## src/rtl/mem_arbiter_pkg.sv

```systemverilog
// mem_arbiter_pkg: FSM states, access size codes, IO marker, data-range macro and beat-count helper
`define MEM_DATA_R 31:0
package mem_arbiter_pkg;
  typedef enum logic [1:0] {IDLE, READ, WRITE, DONE} state_t;
  localparam logic [1:0] SZ_BYTE = 2'b00;
  localparam logic [1:0] SZ_HALF = 2'b01;
  localparam logic [1:0] SZ_WORD = 2'b10;
  localparam logic [1:0] IO_HI = 2'b11;
  function automatic logic [2:0] beats(input logic [1:0] size);
    return size == SZ_BYTE ? 3'd1 : size == SZ_HALF ? 3'd2 : size == SZ_WORD ? 3'd4 : 3'd4;
  endfunction
endpackage

```

## src/rtl/mem_byte_seq.sv

```systemverilog
// mem_byte_seq: beat counter and byte address generator for one access
module mem_byte_seq #(
  parameter int ADDR_W = 32
) (
  input  logic              clk,
  input  logic              rst,
  input  logic              rdy,
  input  logic              start,
  input  logic              run,
  input  logic              stall,
  input  logic [ADDR_W-1:0] base,
  input  logic [2:0]        n,
  output logic [2:0]        idx,
  output logic [ADDR_W-1:0] addr,
  output logic              last,
  output logic              fin
);
  logic [ADDR_W-1:0] base_q;
  logic [2:0] n_q;
  always_ff @(posedge clk)
    if (!rst) begin
      base_q <= '0;
      n_q <= '0;
      idx <= '0;
    end else if (rdy) begin
      base_q <= start ? base : base_q;
      n_q <= start ? n : n_q;
      idx <= start ? 3'd0 : run && !stall ? idx + 3'd1 : idx;
    end
  assign addr = base_q + ADDR_W'(idx);
  assign last = idx == n_q - 3'd1;
  assign fin = idx == n_q;
endmodule

```

## src/rtl/mem_arbiter.sv

```systemverilog
// mem_arbiter: byte-serial icache/LSB memory arbiter; IO write stall on io_buffer_full when MEM_ARB_IO_STALL_EN is defined
module mem_arbiter
  import mem_arbiter_pkg::*;
#(
  parameter int ADDR_W = 32
) (
  input  logic               clk,
  input  logic               rst,
  input  logic               rdy,
  input  logic               fet_ena,
  input  logic [ADDR_W-1:0]  instr_addr,
  output logic               valid_2icache,
  output logic [`MEM_DATA_R] data_2icache,
  input  logic               lsb_ena,
  input  logic               lsb_wr,
  input  logic [1:0]         lsb_size,
  input  logic [ADDR_W-1:0]  lsb_addr,
  input  logic [`MEM_DATA_R] lsb_wdata,
  output logic               valid_2lsb,
  output logic [`MEM_DATA_R] data_2lsb,
  input  logic               rollback_signal,
  input  logic [7:0]         mem_din,
  output logic [7:0]         mem_dout,
  output logic [ADDR_W-1:0]  mem_a,
  output logic               mem_wr,
  input  logic               io_buffer_full
);
  state_t state;
  logic src, take, stall, last, fin;
  logic [`MEM_DATA_R] wdata, asm_q, asm_nx;
  logic [2:0] idx;
  logic [ADDR_W-1:0] addr;
  assign take = state == IDLE && !rollback_signal && (lsb_ena || fet_ena);
  assign asm_nx = asm_q | (32'(mem_din) << {idx - 3'd1, 3'b000});
  mem_byte_seq #(.ADDR_W(ADDR_W)) u_seq (
    .clk(clk),
    .rst(rst),
    .rdy(rdy),
    .start(take),
    .run(state == READ || state == WRITE),
    .stall(stall),
    .base(lsb_ena ? lsb_addr : instr_addr),
    .n(lsb_ena ? beats(lsb_size) : 3'd4),
    .idx(idx),
    .addr(addr),
    .last(last),
    .fin(fin)
  );
`ifdef MEM_ARB_IO_STALL_EN
  logic io_q, io_w;
  always_ff @(posedge clk)
    if (!rst) begin
      io_q <= 1'b0;
      io_w <= 1'b0;
    end else if (rdy) begin
      io_q <= io_buffer_full;
      io_w <= take ? lsb_addr[17:16] == IO_HI : io_w;
    end
  assign stall = state == WRITE && io_w && io_q;
`else
  logic unused_io;
  assign unused_io = io_buffer_full;
  assign stall = 1'b0;
`endif
  always_ff @(posedge clk)
    if (!rst) begin
      state <= IDLE;
      src <= 1'b0;
      wdata <= '0;
      asm_q <= '0;
      valid_2icache <= 1'b0;
      valid_2lsb <= 1'b0;
      data_2icache <= '0;
      data_2lsb <= '0;
    end else if (rdy) begin
      valid_2icache <= 1'b0;
      valid_2lsb <= 1'b0;
      case (state)
        IDLE: if (take) begin
          src <= lsb_ena;
          wdata <= lsb_wdata;
          asm_q <= '0;
          state <= lsb_ena && lsb_wr ? WRITE : READ;
        end
        READ: if (rollback_signal) state <= IDLE;
        else if (idx != 3'd0) begin
          asm_q <= asm_nx;
          if (fin) begin
            state <= DONE;
            valid_2lsb <= src;
            valid_2icache <= !src;
            data_2lsb <= src ? asm_nx : data_2lsb;
            data_2icache <= src ? data_2icache : asm_nx;
          end
        end
        WRITE: if (last && !stall) begin
          state <= DONE;
          valid_2lsb <= 1'b1;
        end
        default: state <= IDLE;
      endcase
    end
  assign mem_a = (state == READ && !fin) || state == WRITE ? addr : '0;
  assign mem_wr = rdy && state == WRITE && !stall;
  assign mem_dout = state == WRITE ? wdata[{idx[1:0], 3'b000} +: 8] : 8'h00;
endmodule

```

## config.mk

```make
export PLATFORM = ihp-sg13g2
export DESIGN_NAME = mem_arbiter
export DESIGN_NICKNAME = d
export VERILOG_FILES = /design/src/rtl/mem_arbiter_pkg.sv /design/src/rtl/mem_byte_seq.sv /design/src/rtl/mem_arbiter.sv
export SDC_FILE = /design/constraint.sdc
export NUM_CORES = 1
export LEC_CHECK = 0
export BUFFER_PORTS_ARGS = -buffer_cell sg13g2_buf_2
export CORE_UTILIZATION = 40
export DETAILED_ROUTE_END_ITERATION = 10
export PLACE_DENSITY_LB_ADDON = 0.2
export SLEW_MARGIN = 20
export SYNTH_ARGS = -nofsm -noshare
export SYNTH_HDL_FRONTEND = slang
export SYNTH_SLANG_ARGS = --single-unit
```

## constraint.sdc

```tcl
create_clock -name clk -period 1.45 [get_ports clk]
set_input_delay 0.435 -clock clk [delete_from_list [all_inputs] [get_ports clk]]
set_output_delay 0.435 -clock clk [all_outputs]
set_load 0.05 [all_outputs]
```

Yosys cells after proc, flatten, opt, wreduce, memory -nomap -nowiden
Index checks and enable logic that the tools add are counted.
{"block": "classes", "addsub": 4, "eq_ne": 11, "shifts": 2, "muxes": 28, "n_bitwise": 3, "n_reduce_logical": 23}
{"cell": "32-bit 2-to-1 mux", "count": 5}
{"cell": "32-bit one-hot mux with 2 select lines", "count": 1}
{"cell": "32-bit by 3-bit adder with 32-bit output", "count": 1}
{"cell": "32-bit OR", "count": 1}
{"cell": "32-bit by 6-bit variable part select with 8-bit output", "count": 1}
{"cell": "8-bit by 6-bit left shift with 32-bit output", "count": 1}
{"cell": "3-bit 2-to-1 mux", "count": 5}
{"cell": "2-bit 2-to-1 mux", "count": 6}
{"cell": "6-bit AND reduction", "count": 2}
{"cell": "5-bit AND reduction", "count": 2}
{"cell": "1-bit 2-to-1 mux", "count": 8}
{"cell": "8-bit 2-to-1 mux", "count": 1}
{"cell": "3-bit equality test", "count": 2}
{"cell": "2-bit one-hot mux with 3 select lines", "count": 1}
{"cell": "3-bit by 1-bit subtractor with 3-bit output, second input constant", "count": 2}
{"cell": "1-bit logical AND", "count": 5}
{"cell": "2-bit by 1-bit equality test with 1-bit output, second input constant", "count": 2}
{"cell": "2-bit zero test", "count": 2}
{"cell": "2-bit by 1-bit != test with 1-bit output, second input constant", "count": 2}
{"cell": "2-bit != test, second input constant", "count": 2}
{"cell": "2-bit AND reduction", "count": 2}
{"cell": "2-bit nonzero test", "count": 2}
{"cell": "3-bit by 1-bit adder with 3-bit output, second input constant", "count": 1}
{"cell": "1-bit zero test", "count": 3}
{"cell": "8 further kinds", "count": 11}
{"block": "totals", "register_bits": 171, "input_bits": 114, "output_inout_bits": 107, "wordCells": 82}

Depth between registers and ports, before layout
Gate-level depths: netlist of the first run.
{"block": "depth", "ltp_word": 6, "depth_mapped": 9, "ltp_nobuf": 5}

Modules after synthesis
Synthesis of the first run repeated with hierarchy kept, for this count alone.
{"block": "hier_totals", "cells_unflattened": 974, "hier_area_um2": 17737.4}
{"module": "mem_arbiter", "instances": 1, "cells_per_inst": 728, "area_per_inst_um2": 13442.9}
{"module": "mem_byte_seq", "instances": 1, "cells_per_inst": 246, "area_per_inst_um2": 4294.6}

Least setup slack after synthesis of the first run
OpenSTA, ideal clock, no wires.
{"block": "synth_path", "path_type": "register -> output", "start": "register u_seq.base_q[5]", "end": "output mem_a[25]", "t_arrival_ps": 1410, "required_ps": 1015, "slack_ps": -395, "stages_incl_launch_ff": 10, "n_path_buf": 4, "cell_sequence": "dfrbpq_1 -> buf_8 -> and4_1 -> and4_1 -> buf_2 -> nand4_1 -> buf_4 -> buf_8 -> or3_1 -> a21oi_1"}
{"block": "synth_via", "elab_chain_len": 2}
{"item": "from (decl)", "line": "mem_byte_seq.sv:18", "text": "logic [ADDR_W-1:0] base_q;"}
{"item": "from (signal assigned)", "line": "mem_byte_seq.sv:26", "text": "base_q <= start ? base : base_q;"}
{"item": "32-bit by 3-bit adder with 32-bit output", "line": "mem_byte_seq.sv:30", "text": "assign addr = base_q + ADDR_W'(idx);"}
{"item": "32-bit 2-to-1 mux", "line": "mem_arbiter.sv:103", "text": "assign mem_a = (state == READ && !fin) || state == WRITE ? addr : '0;"}
{"item": "to (decl)", "line": "mem_arbiter.sv:24", "text": "output logic [ADDR_W-1:0] mem_a,"}
No other way between the ends.

Worst setup path in the final report of the first run
{"block": "layout_path", "start": "register u_seq.base_q[8]", "end": "output mem_a[20]"}
Same word-level chain as after synthesis.

==> results of run 1 <==
-- per-stage QoR --
step | std cells | power, mW | utilization, % | instance area, sq um
after global routing | 1670 | 12.7 | 59.6 | 24400
after detailed placement | 1591 | 7.43 | 52.3 | 21400
after CTS | 1675 | 12.3 | 58.6 | 24000
after floorplan | 1241 | 7.10 | - | 18200
final | 1670 | 12.3 | 59.6 | 24400
after global placement | 1590 | 7.42 | 52.2 | 21400
-- cells in the mapped netlist --
cell type,number,area [sq um]
nand2_1,177,1280
dfrbpq_1,171,8380
a21oi_1,157,1420
nand2b_1,105,953
o21ai_1,90,816
nor2_1,68,494
buf_1,43,312
a21o_1,33,419
buf_2,33,299
nor2b_1,30,272
nand3_1,23,209
and2_1,17,154
inv_1,16,87.1
or3_1,15,191
nand4_1,11,120
xor2_1,11,160
xnor2_1,10,145
mux4_1,9,343
buf_8,7,165
buf_4,6,87.1
mux2_1,4,72.6
nor3_1,4,36.3
nor4_2,4,87.1
or2_1,4,36.3
a221oi_1,3,43.5
a22oi_1,3,32.5
and3_1,3,38.1
and4_1,3,43.5
nand3b_1,3,38.1
nand2_2,2,21.8
nor2_2,2,21.8
nor4_1,2,21.8
nor3_2,1,16.3
tiehi,1,7.26
-- how the worst max path moves through the flow --
stage	end	startpoint	slack, ns	cells past startpoint
final	mem_a[20]	u_seq.base_q[8]$_SDFFE_PN0P_	-0.52	8
after CTS	mem_a[21]	u_seq.base_q[8]$_SDFFE_PN0P_	-0.56	8
after global routing	mem_a[21]	u_seq.base_q[8]$_SDFFE_PN0P_	-0.65	8
after detailed placement	data_2lsb[11]$_SDFFE_PN0P_	u_seq.idx[0]$_SDFFE_PN0P_	-0.25	10
after floorplan	mem_a[30]	u_seq.base_q[5]$_SDFFE_PN0P_	-0.23	9
after global placement	mem_a[28]	u_seq.base_q[8]$_SDFFE_PN0P_	-0.20	8
-- state kept, by name, summed over array words and instances (netlist names) --
signal / cells
u_seq.idx: 3
state: 2
src: 1
u_seq.base_q: 32
u_seq.n_q: 3
valid_2icache: 1
valid_2lsb: 1
wdata: 32
data_2icache: 32
data_2lsb: 32
asm_q: 32
-- cell usage in the layout (no fill, tap or decap), types with 4 or more instances in the layout --
cell,count
a21o_1,33
a21oi_1,128
a21oi_2,29
and2_1,13
and2_2,4
buf_1,137
buf_16,28
buf_2,227
buf_4,19
buf_8,96
dfrbpq_1,168
inv_1,26
mux2_1,4
mux4_1,9
nand2_1,166
nand2_2,13
nand2b_1,105
nand3_1,23
nand4_1,11
nor2_1,49
nor2_2,21
nor2b_1,30
nor4_2,5
o21ai_1,90
or2_1,4
or3_1,15
tiehi,171
xnor2_1,10
xor2_1,11
-- power by group through the flow --
stage	Clock [mW]	Sequential (mW)	Combinational, mW
2_1_floorplan	0	6.62	0.484
3_3_place_gp	0	6.61	0.804
3_5_place_dp	0	6.62	0.813
4_1_cts	4.93	6.56	0.860
5_1_grt	5.15	6.57	0.985
6_report	4.86	6.56	0.891
-- kinds of logic (layout without fill, tap and decap cells) --
| family | count (synthesis) | in the layout | share of synthesized area [%] |
|---|---|---|---|
| DFF | 171 | 171 | 49.8 |
| and+or+nand+nor | 474 | 474 | 24.0 |
| other | 1 | 171 | 0.0431 |
| buffers and inverters | 105 | 534 | 5.65 |
| muxes | 13 | 13 | 2.47 |
| xor gates and xnor gates | 21 | 21 | 1.81 |
| AOI/OAI and AO/OA | 286 | 286 | 16.3 |
-- timing repair --
action | CTS | global route
resized for setup | 117 | 78
setup endpoints to repair | 137 | 176
pin swaps | 22 | 36
setup buffers | 29 | 12
hold buffers | 0 | 0
-- final cells by class --
class	count	share of cell area, %
Clock inverter	11	0.245
Multi-Input combinational cell	794	31.9
Sequential cell	171	34.3
Inverter	16	0.379
Clock buffer	49	6.16
Timing Repair Buffer	458	21.9
Tie cell	171	5.08
-- routing by layer --
layer | up-vias | global-route usage (%)
Metal4 | 2 | 0
Metal5 | - | 0
Metal1 | 4762 | -
Metal3 | 112 | 14.9
Metal2 | 3766 | 21.7
-- critical path, cell delays in order (launching register included) --
cell      delay (ns)
dfrbpq_1        0.18
and4_1          0.17
and4_1          0.15
nand4_1         0.09
buf_4           0.13
buf_4           0.10
or3_1           0.16
a21oi_2         0.08
buf_8           0.10
==> metrics.cfg, run 1 <==
[status]
outcome=finished with violations
violations=max-fanout violations, negative setup slack

[worst_setup_path]
worstPathArrival_ns=1.53
required_ns=1.02
rr_endpoint=data_2lsb[22]$_SDFFE_PN0P_
path_class=reg -> out
critPathMaxFanout=8
cp-end-kind=primary output
rr_worst_depth=13
r2r_start=u_seq.idx[1]$_SDFFE_PN0P_
r2r_slack_ns=0.02
critPathLaunchType=register

[timing]
fin_crit_ns=1.97
timing.hold.ws_ns=0.235
relSlewSlack_pct=91.0
skew_ns=0.0131
fin_ws_ns=-0.517
period_share_pct=136
grt_setup_unrepaired=true
drv_fanout=1
hold_viol_final=0
fin_tns_setup_ns=-16.09
tightest_slew_ns=0.227
slew_violations=0
max_freq_ghz=0.508
setup_violations=40

[place]
gp_routability_congestion=0.527
numPortBuffers=219
dpl.hpwl_mm=30.9
post-place-ws_ns=-0.255

[global_routing]
grt_overflow_total=0
grt_pass1_wl_mm=61.0
grt_pass1_vias=9200
grt_max_degree=17
antenna_found_initial=0
grt_use_total_pct=8.98

[min_path]
hold_depth=3
min_from=lsb_wdata[29]
hp-class=in -> reg
whs_endpoint=wdata[29]$_SDFFE_PN0P_

[drt]
drt_iter0_markers=352
viasPerCell=5.17
metal3_wirelength_mm=17.8
routedWlPerCell_um=23.7
via_count=8642
metal4_wirelength_um=786
drt-metal2-wl_mm=21.0
firstDrtPassIters=5
totalWireLength_mm=39.6
antenna_left=0
top_layer=Metal5
drc=0

[die]
start_util_pct=41.1
die_y_um=240
die_w_um=240
coreArea_sq_mm=0.0410
tapCellCount=0
die_area_sq_mm=0.0577
fp-row-count=53
pin_count=221

[finish]
nets=1775
layout.area.seq_sq_mm=0.00838
syn_to_final_growth_pct=45.1
fillCellCount=2229
antennaDiodeCount=0
layout-drive-gt1-share_pct=26.8
multi_input_area_sq_mm=0.00779

[clock_network]
worstSkewPairLatency_ns=0.37
cts.root.buffer_cell=buf_8
cts_tree=built
cts_buffers=49
clock_tree.buffer_depth=3
clk_pin_slew_ns=0.03
h-tree-depth=5
cts_sinks=171

[synthesis]
synth-seq-cells=171
synth_seq_area_share_pct=49.8
syn_area_per_cell_sq_um=15.7
ys_types=34
yosys_warnings=1
syn_area_sq_mm=0.0168
synth_cells=1071

[power]
swShare_pct=16.9
power.leakage_nw=1200
seqPwrFrac_pct=53.3
p_comb_share_pct=7.2
p_clk_share_pct=39.5
peakVddDrop_mv=11.5
power_density_mw_per_mm2=504
p_switching_mw=2.08
p_int_mw=10.2

[flow_run]
maxCapViolCount=0

Power figures use the tool's default switching activity.
==> run 2: changes to the inputs <==
--- a/config.mk
+++ b/config.mk
@@ -5,9 +5,9 @@
 export SDC_FILE = /design/constraint.sdc
 export NUM_CORES = 1
 export LEC_CHECK = 0
-export BUFFER_PORTS_ARGS = -buffer_cell sg13g2_buf_2
 export CORE_UTILIZATION = 40
 export DETAILED_ROUTE_END_ITERATION = 10
+export DONT_BUFFER_PORTS = 1
 export PLACE_DENSITY_LB_ADDON = 0.2
 export SLEW_MARGIN = 20
 export SYNTH_ARGS = -nofsm -noshare
==> metrics.cfg, run 2 (synthesis gave the netlist of run 1 again) <==
[status]
outcome=finished with violations
violations=max-fanout violations, negative setup slack

[global_routing]
antenna_found_initial=0  ; unchanged
grt_pass1_wl_mm=57.4  ; -5.9%
grt_max_degree=67  ; +50
grt_use_total_pct=8.64  ; -0.35 points
grt_pass1_vias=8145  ; -11%
grt_overflow_total=0  ; unchanged

[clock_network]
cts.root.buffer_cell=buf_8
h-tree-depth=5  ; unchanged
clock_tree.buffer_depth=3  ; unchanged
cts_tree=built
cts_sinks=171  ; unchanged
cts_buffers=49  ; unchanged
clk_pin_slew_ns=0.03  ; about the same
worstSkewPairLatency_ns=0.38  ; about the same

[finish]
layout.cells.non_filler=1451  ; -13%
final_area_sq_mm=0.0229  ; -6.1%
antennaDiodeCount=0  ; unchanged
layout_common_cells=171 x tiehi, 166 x nand2_1, 165 x dfrbpq_1
nets=1556  ; -12%
final_common_cell=tiehi
layout-drive-gt1-share_pct=18.5  ; -8.4 points
syn_to_final_growth_pct=36.3
final_util_pct=56.0  ; -3.6 points

[worst_setup_path]
cpPeakStageDelay_ns=0.18  ; about the same
critPathMaxFanout=8  ; unchanged
required_ns=1.02  ; about the same
crit_buf_inv=4  ; +1
worstPathArrival_ns=1.55  ; +0.02 ns
path_cells=and4_1 > and4_1 > nand4_1 > buf_4 > buf_8 > buf_1 > xnor2_1 > nor2_2 > buf_8
cp-end-kind=primary output
cpMaxStageDelayCell=dfrbpq_1
cp_top_family=simple AND/OR/NAND/NOR gates
path_class=reg -> out
critPathLaunchType=register

[power]
power_density_mw_per_mm2=534  ; +6.0%
power.leakage_nw=1290  ; +7.8%
finalPower_mw=12.3  ; -0.43%
peakVddDrop_mv=9.38  ; -19%

[timing]
skew_ns=0.0175  ; +0.00440 ns
fin_crit_ns=1.98  ; +0.0148 ns
max_freq_ghz=0.505  ; -0.74%
relSlewSlack_pct=88.4  ; -2.6 points
tightest_slew_ns=0.292  ; +0.0651 ns
setup_violations=119  ; +200%
slew_violations=0  ; unchanged
hold_viol_final=0  ; unchanged
grt_setup_unrepaired=true
timing.hold.ws_ns=0.146  ; -0.0885 ns
drv_fanout=1  ; unchanged
fin_ws_ns=-0.531  ; -0.0148 ns
fin_tns_setup_ns=-21.11  ; -5.02 ns
period_share_pct=137  ; +1.0 points

[die]
coreArea_sq_mm=0.0410  ; unchanged
die_area_sq_mm=0.0577  ; unchanged
tapCellCount=0  ; unchanged
die_w_um=240  ; unchanged
pin_count=221  ; unchanged
fp-row-count=53  ; unchanged
start_util_pct=41.1  ; unchanged
die_y_um=240  ; unchanged

[place]
dpl.hpwl_mm=29.5  ; -4.5%
numPortBuffers=0  ; -100%
placed_cells=1368  ; -14%
gp_routability_congestion=0.520  ; -1.4%
placedInstanceArea_sq_mm=0.0200  ; -6.4%
post-place-ws_ns=-0.184  ; +0.0713 ns

[drt]
drt_iter0_markers=392  ; +11%
routedWlPerCell_um=26.3  ; +11%
viasPerCell=5.47  ; +5.7%
via_count=7936  ; -8.2%
totalWireLength_mm=38.2  ; -3.6%
drc=0  ; unchanged
firstDrtPassIters=4  ; -1
antenna_left=0  ; unchanged

[flow_run]
maxCapViolCount=0  ; unchanged

[min_path]
hp-class=in -> reg

[run 2: timing repair]
item                                    4_1_cts  5_1_grt
setup buffers                                 9       19
gates resized for setup                      41      112
endpoints found under the setup margin      114      116
hold buffers                                  0        0
pin swaps                                    30       61
[run 2: path summary, 6_finish.rpt]
path | cells after the start | slack, ns | startpoint | endpoint
worst max register to register | 13 | -0.10 | u_seq.idx[0]$_SDFFE_PN0P_ | asm_q[29]$_SDFFE_PN0P_
worst min register to register | 2 | 0.28 | asm_q[5]$_SDFFE_PN0P_ | asm_q[5]$_SDFFE_PN0P_
worst min-delay path | 2 | 0.15 | rst | valid_2icache$_SDFFE_PN0P_
worst max-delay path | 9 | -0.53 | u_seq.base_q[8]$_SDFFE_PN0P_ | mem_a[15]
[run 2: routing by layer]
layer   part of all wire [%]  track usage (%)  wire length, um  up-vias
Metal4                   1.6                0              618        0
Metal3                    47             14.9            18000       93
Metal5                     0                0                0        -
Metal2                    51             20.1            19600     3530
Metal1                     -                -                -     4313
[run 2: area by class of cell]
class,count,area [sq um]
Clock buffer,49,1500
Fill cell,2253,18000
Clock inverter,11,59.9
Inverter,16,87.1
Sequential cell,171,8390
Tie cell,171,1240
Multi-Input combinational cell,794,7840
Timing Repair Buffer,239,3820
[run 2: where the power goes]
group / internal, mW / switching (mW)
Clock: 3.30 / 1.60
Combinational: 0.372 / 0.426
Sequential: 6.53 / 0.0376
Total: 10.2 / 2.06
==> run 3: changes to the inputs <==
--- a/config.mk
+++ b/config.mk
@@ -5,10 +5,13 @@
 export SDC_FILE = /design/constraint.sdc
 export NUM_CORES = 1
 export LEC_CHECK = 0
+export CORE_MARGIN = 20
 export CORE_UTILIZATION = 40
 export DETAILED_ROUTE_END_ITERATION = 10
 export DONT_BUFFER_PORTS = 1
 export PLACE_DENSITY_LB_ADDON = 0.2
+export RECOVER_POWER = 100
+export REMOVE_ABC_BUFFERS = 1
 export SLEW_MARGIN = 20
 export SYNTH_ARGS = -nofsm -noshare
 export SYNTH_HDL_FRONTEND = slang
==> metrics.cfg, run 3 (synthesis gave the netlist of run 1 again) <==
[timing]
tightest_slew_ns=0.293  ; +0.000896 ns
drv_fanout=1  ; unchanged
skew_ns=0.0108  ; -0.00672 ns
setup_violations=77  ; -35%
fin_tns_setup_ns=-17.43  ; +3.68 ns
period_share_pct=140  ; +3.0 points
max_freq_ghz=0.494  ; -2.1%
hold_viol_final=0  ; unchanged
timing.hold.ws_ns=0.144  ; -0.00209 ns
grt_setup_unrepaired=true
fin_ws_ns=-0.575  ; -0.0434 ns
slew_violations=0  ; unchanged
relSlewSlack_pct=88.3  ; about the same
fin_crit_ns=2.02  ; +0.0434 ns

[clock_network]
clk_pin_slew_ns=0.03  ; about the same
cts.root.buffer_cell=buf_8
cts_buffers=49  ; unchanged
h-tree-depth=5  ; unchanged
cts_sinks=171  ; unchanged
cts_tree=built
clock_tree.buffer_depth=3  ; unchanged
worstSkewPairLatency_ns=0.37  ; about the same
hold_buffers=0  ; unchanged

[worst_setup_path]
required_ns=1.02  ; about the same
critPathLaunchType=register
worstPathArrival_ns=1.59  ; +0.04 ns
path_cells=and4_1 > and4_1 > nand4_1 > buf_4 > buf_8 > o21ai_1 > a21oi_2 > buf_8
critPathMaxFanout=7  ; -1
cp_top_family=simple AND/OR/NAND/NOR gates
cp-end-kind=primary output
path_class=reg -> out
cpPeakStageDelay_ns=0.19  ; about the same
cp_num_cells=8  ; -1
cpMaxStageDelayCell=and4_1
crit_buf_inv=3  ; -1
rr_worst_depth=11  ; -2

[finish]
layout_common_cells=178 x nand2_1, 171 x tiehi, 168 x dfrbpq_1
final_common_cell=nand2_1
nets=1558  ; +0.13%
syn_to_final_growth_pct=31.5
fillCellCount=2317  ; +2.8%
layout.cells.non_filler=1453  ; +0.14%
layout-drive-gt1-share_pct=14.2  ; -4.2 points
multi_input_area_sq_mm=0.00764  ; -2.5%
final_area_sq_mm=0.0221  ; -3.6%
antennaDiodeCount=0  ; unchanged
final_util_pct=54.0  ; -2.0 points
layout.area.seq_sq_mm=0.00838  ; about the same

[drt]
metal4_wirelength_um=651  ; +5.3%
metal3_wirelength_mm=16.8  ; -6.2%
drt_iter0_markers=340  ; -13%
antenna_left=0  ; unchanged
via_count=7859  ; -0.97%
routedWlPerCell_um=25.7  ; -2.5%
drt-metal2-wl_mm=19.8  ; +0.92%
totalWireLength_mm=37.3  ; -2.4%
firstDrtPassIters=4  ; unchanged
drc=0  ; unchanged
viasPerCell=5.41  ; -1.1%

[status]
violations=max-fanout violations, negative setup slack
outcome=finished with violations

[global_routing]
grt_pass1_vias=8126  ; -0.23%
antenna_found_initial=0  ; unchanged
grt_max_degree=67  ; unchanged
grt_overflow_total=0  ; unchanged
grt_pass1_wl_mm=56.7  ; -1.2%
grt_use_total_pct=8.04  ; -0.60 points

[die]
start_util_pct=41.1  ; unchanged
pin_count=221  ; unchanged
fp-row-count=53  ; unchanged
die_w_um=245  ; +2.1%
tapCellCount=0  ; unchanged
die_y_um=245  ; +2.1%
coreArea_sq_mm=0.0410  ; unchanged
die_area_sq_mm=0.0601  ; +4.2%

[place]
post-place-ws_ns=-0.285  ; -0.102 ns
dpl.hpwl_mm=29.0  ; -1.7%
gp_routability_congestion=0.553  ; +6.3%
placedInstanceArea_sq_mm=0.0199  ; -0.45%
placed_cells=1379  ; +0.80%
numPortBuffers=0  ; unchanged

[power]
p_int_mw=10.1  ; -0.55%
power.leakage_nw=1320  ; +1.8%
finalPower_mw=12.2  ; -0.86%
p_comb_share_pct=5.9  ; -0.6 points
p_switching_mw=2.02  ; -2.4%
peakVddDrop_mv=8.69  ; -7.4%
seqPwrFrac_pct=54.0  ; +0.5 points
swShare_pct=16.6  ; -0.26 points
p_clk_share_pct=40.1  ; about the same
power_density_mw_per_mm2=549  ; +2.8%

[min_path]
hold_depth=1  ; -1
hp-class=in -> reg

[flow_run]
maxCapViolCount=0  ; unchanged

## run 3: cell types whose count changed in the layout (fill, tap and decap cells not counted), sizes merged
cell and delta:
buf +2
## run 3: path summary, 6_finish.rpt
| path | startpoint | endpoint | slack [ns] |
|---|---|---|---|
| setup / recovery | u_seq.base_q[8]$_SDFFE_PN0P_ | mem_a[24] | -0.57 |
| hold / removal | rdy | u_seq.idx[2]$_SDFFE_PN0P_ | 0.14 |
| setup reg to reg | u_seq.idx[2]$_SDFFE_PN0P_ | data_2lsb[20]$_SDFFE_PN0P_ | -0.04 |
| hold reg to reg | asm_q[23]$_SDFFE_PN0P_ | asm_q[23]$_SDFFE_PN0P_ | 0.28 |
## run 3: final cells by class
type                       count  area share, %
tie                          171           5.61
clock inverter                11          0.271
timing repair buffer         241           14.5
sequential                   171           37.9
clock buffer                  49           6.80
inverter                      16          0.394
multi-input combinational    794           34.6
## run 3: per-layer routing
metal	vias to the layer above	global-route usage [%]	share of wire, %
Metal5	-	0	0.0054
Metal4	2	0	1.7
Metal3	87	13.3	45
Metal2	3437	19.5	53
Metal1	4333	-	-
## run 3: timing repair
action | in CTS | in global routing
pin swaps | 17 | 27
setup buffers | 2 | 13
setup endpoints to repair | 130 | 132
resized for setup | 44 | 51
## run 3: power groups by stage
stage	registers (mW)	logic, mW	clock network (mW)
after detailed placement	6.62	0.660	0
after global placement	6.62	0.653	0
after floorplan	6.64	0.439	0
final	6.57	0.717	4.87
after global routing	6.57	0.793	5.15
after CTS	6.56	0.690	4.95
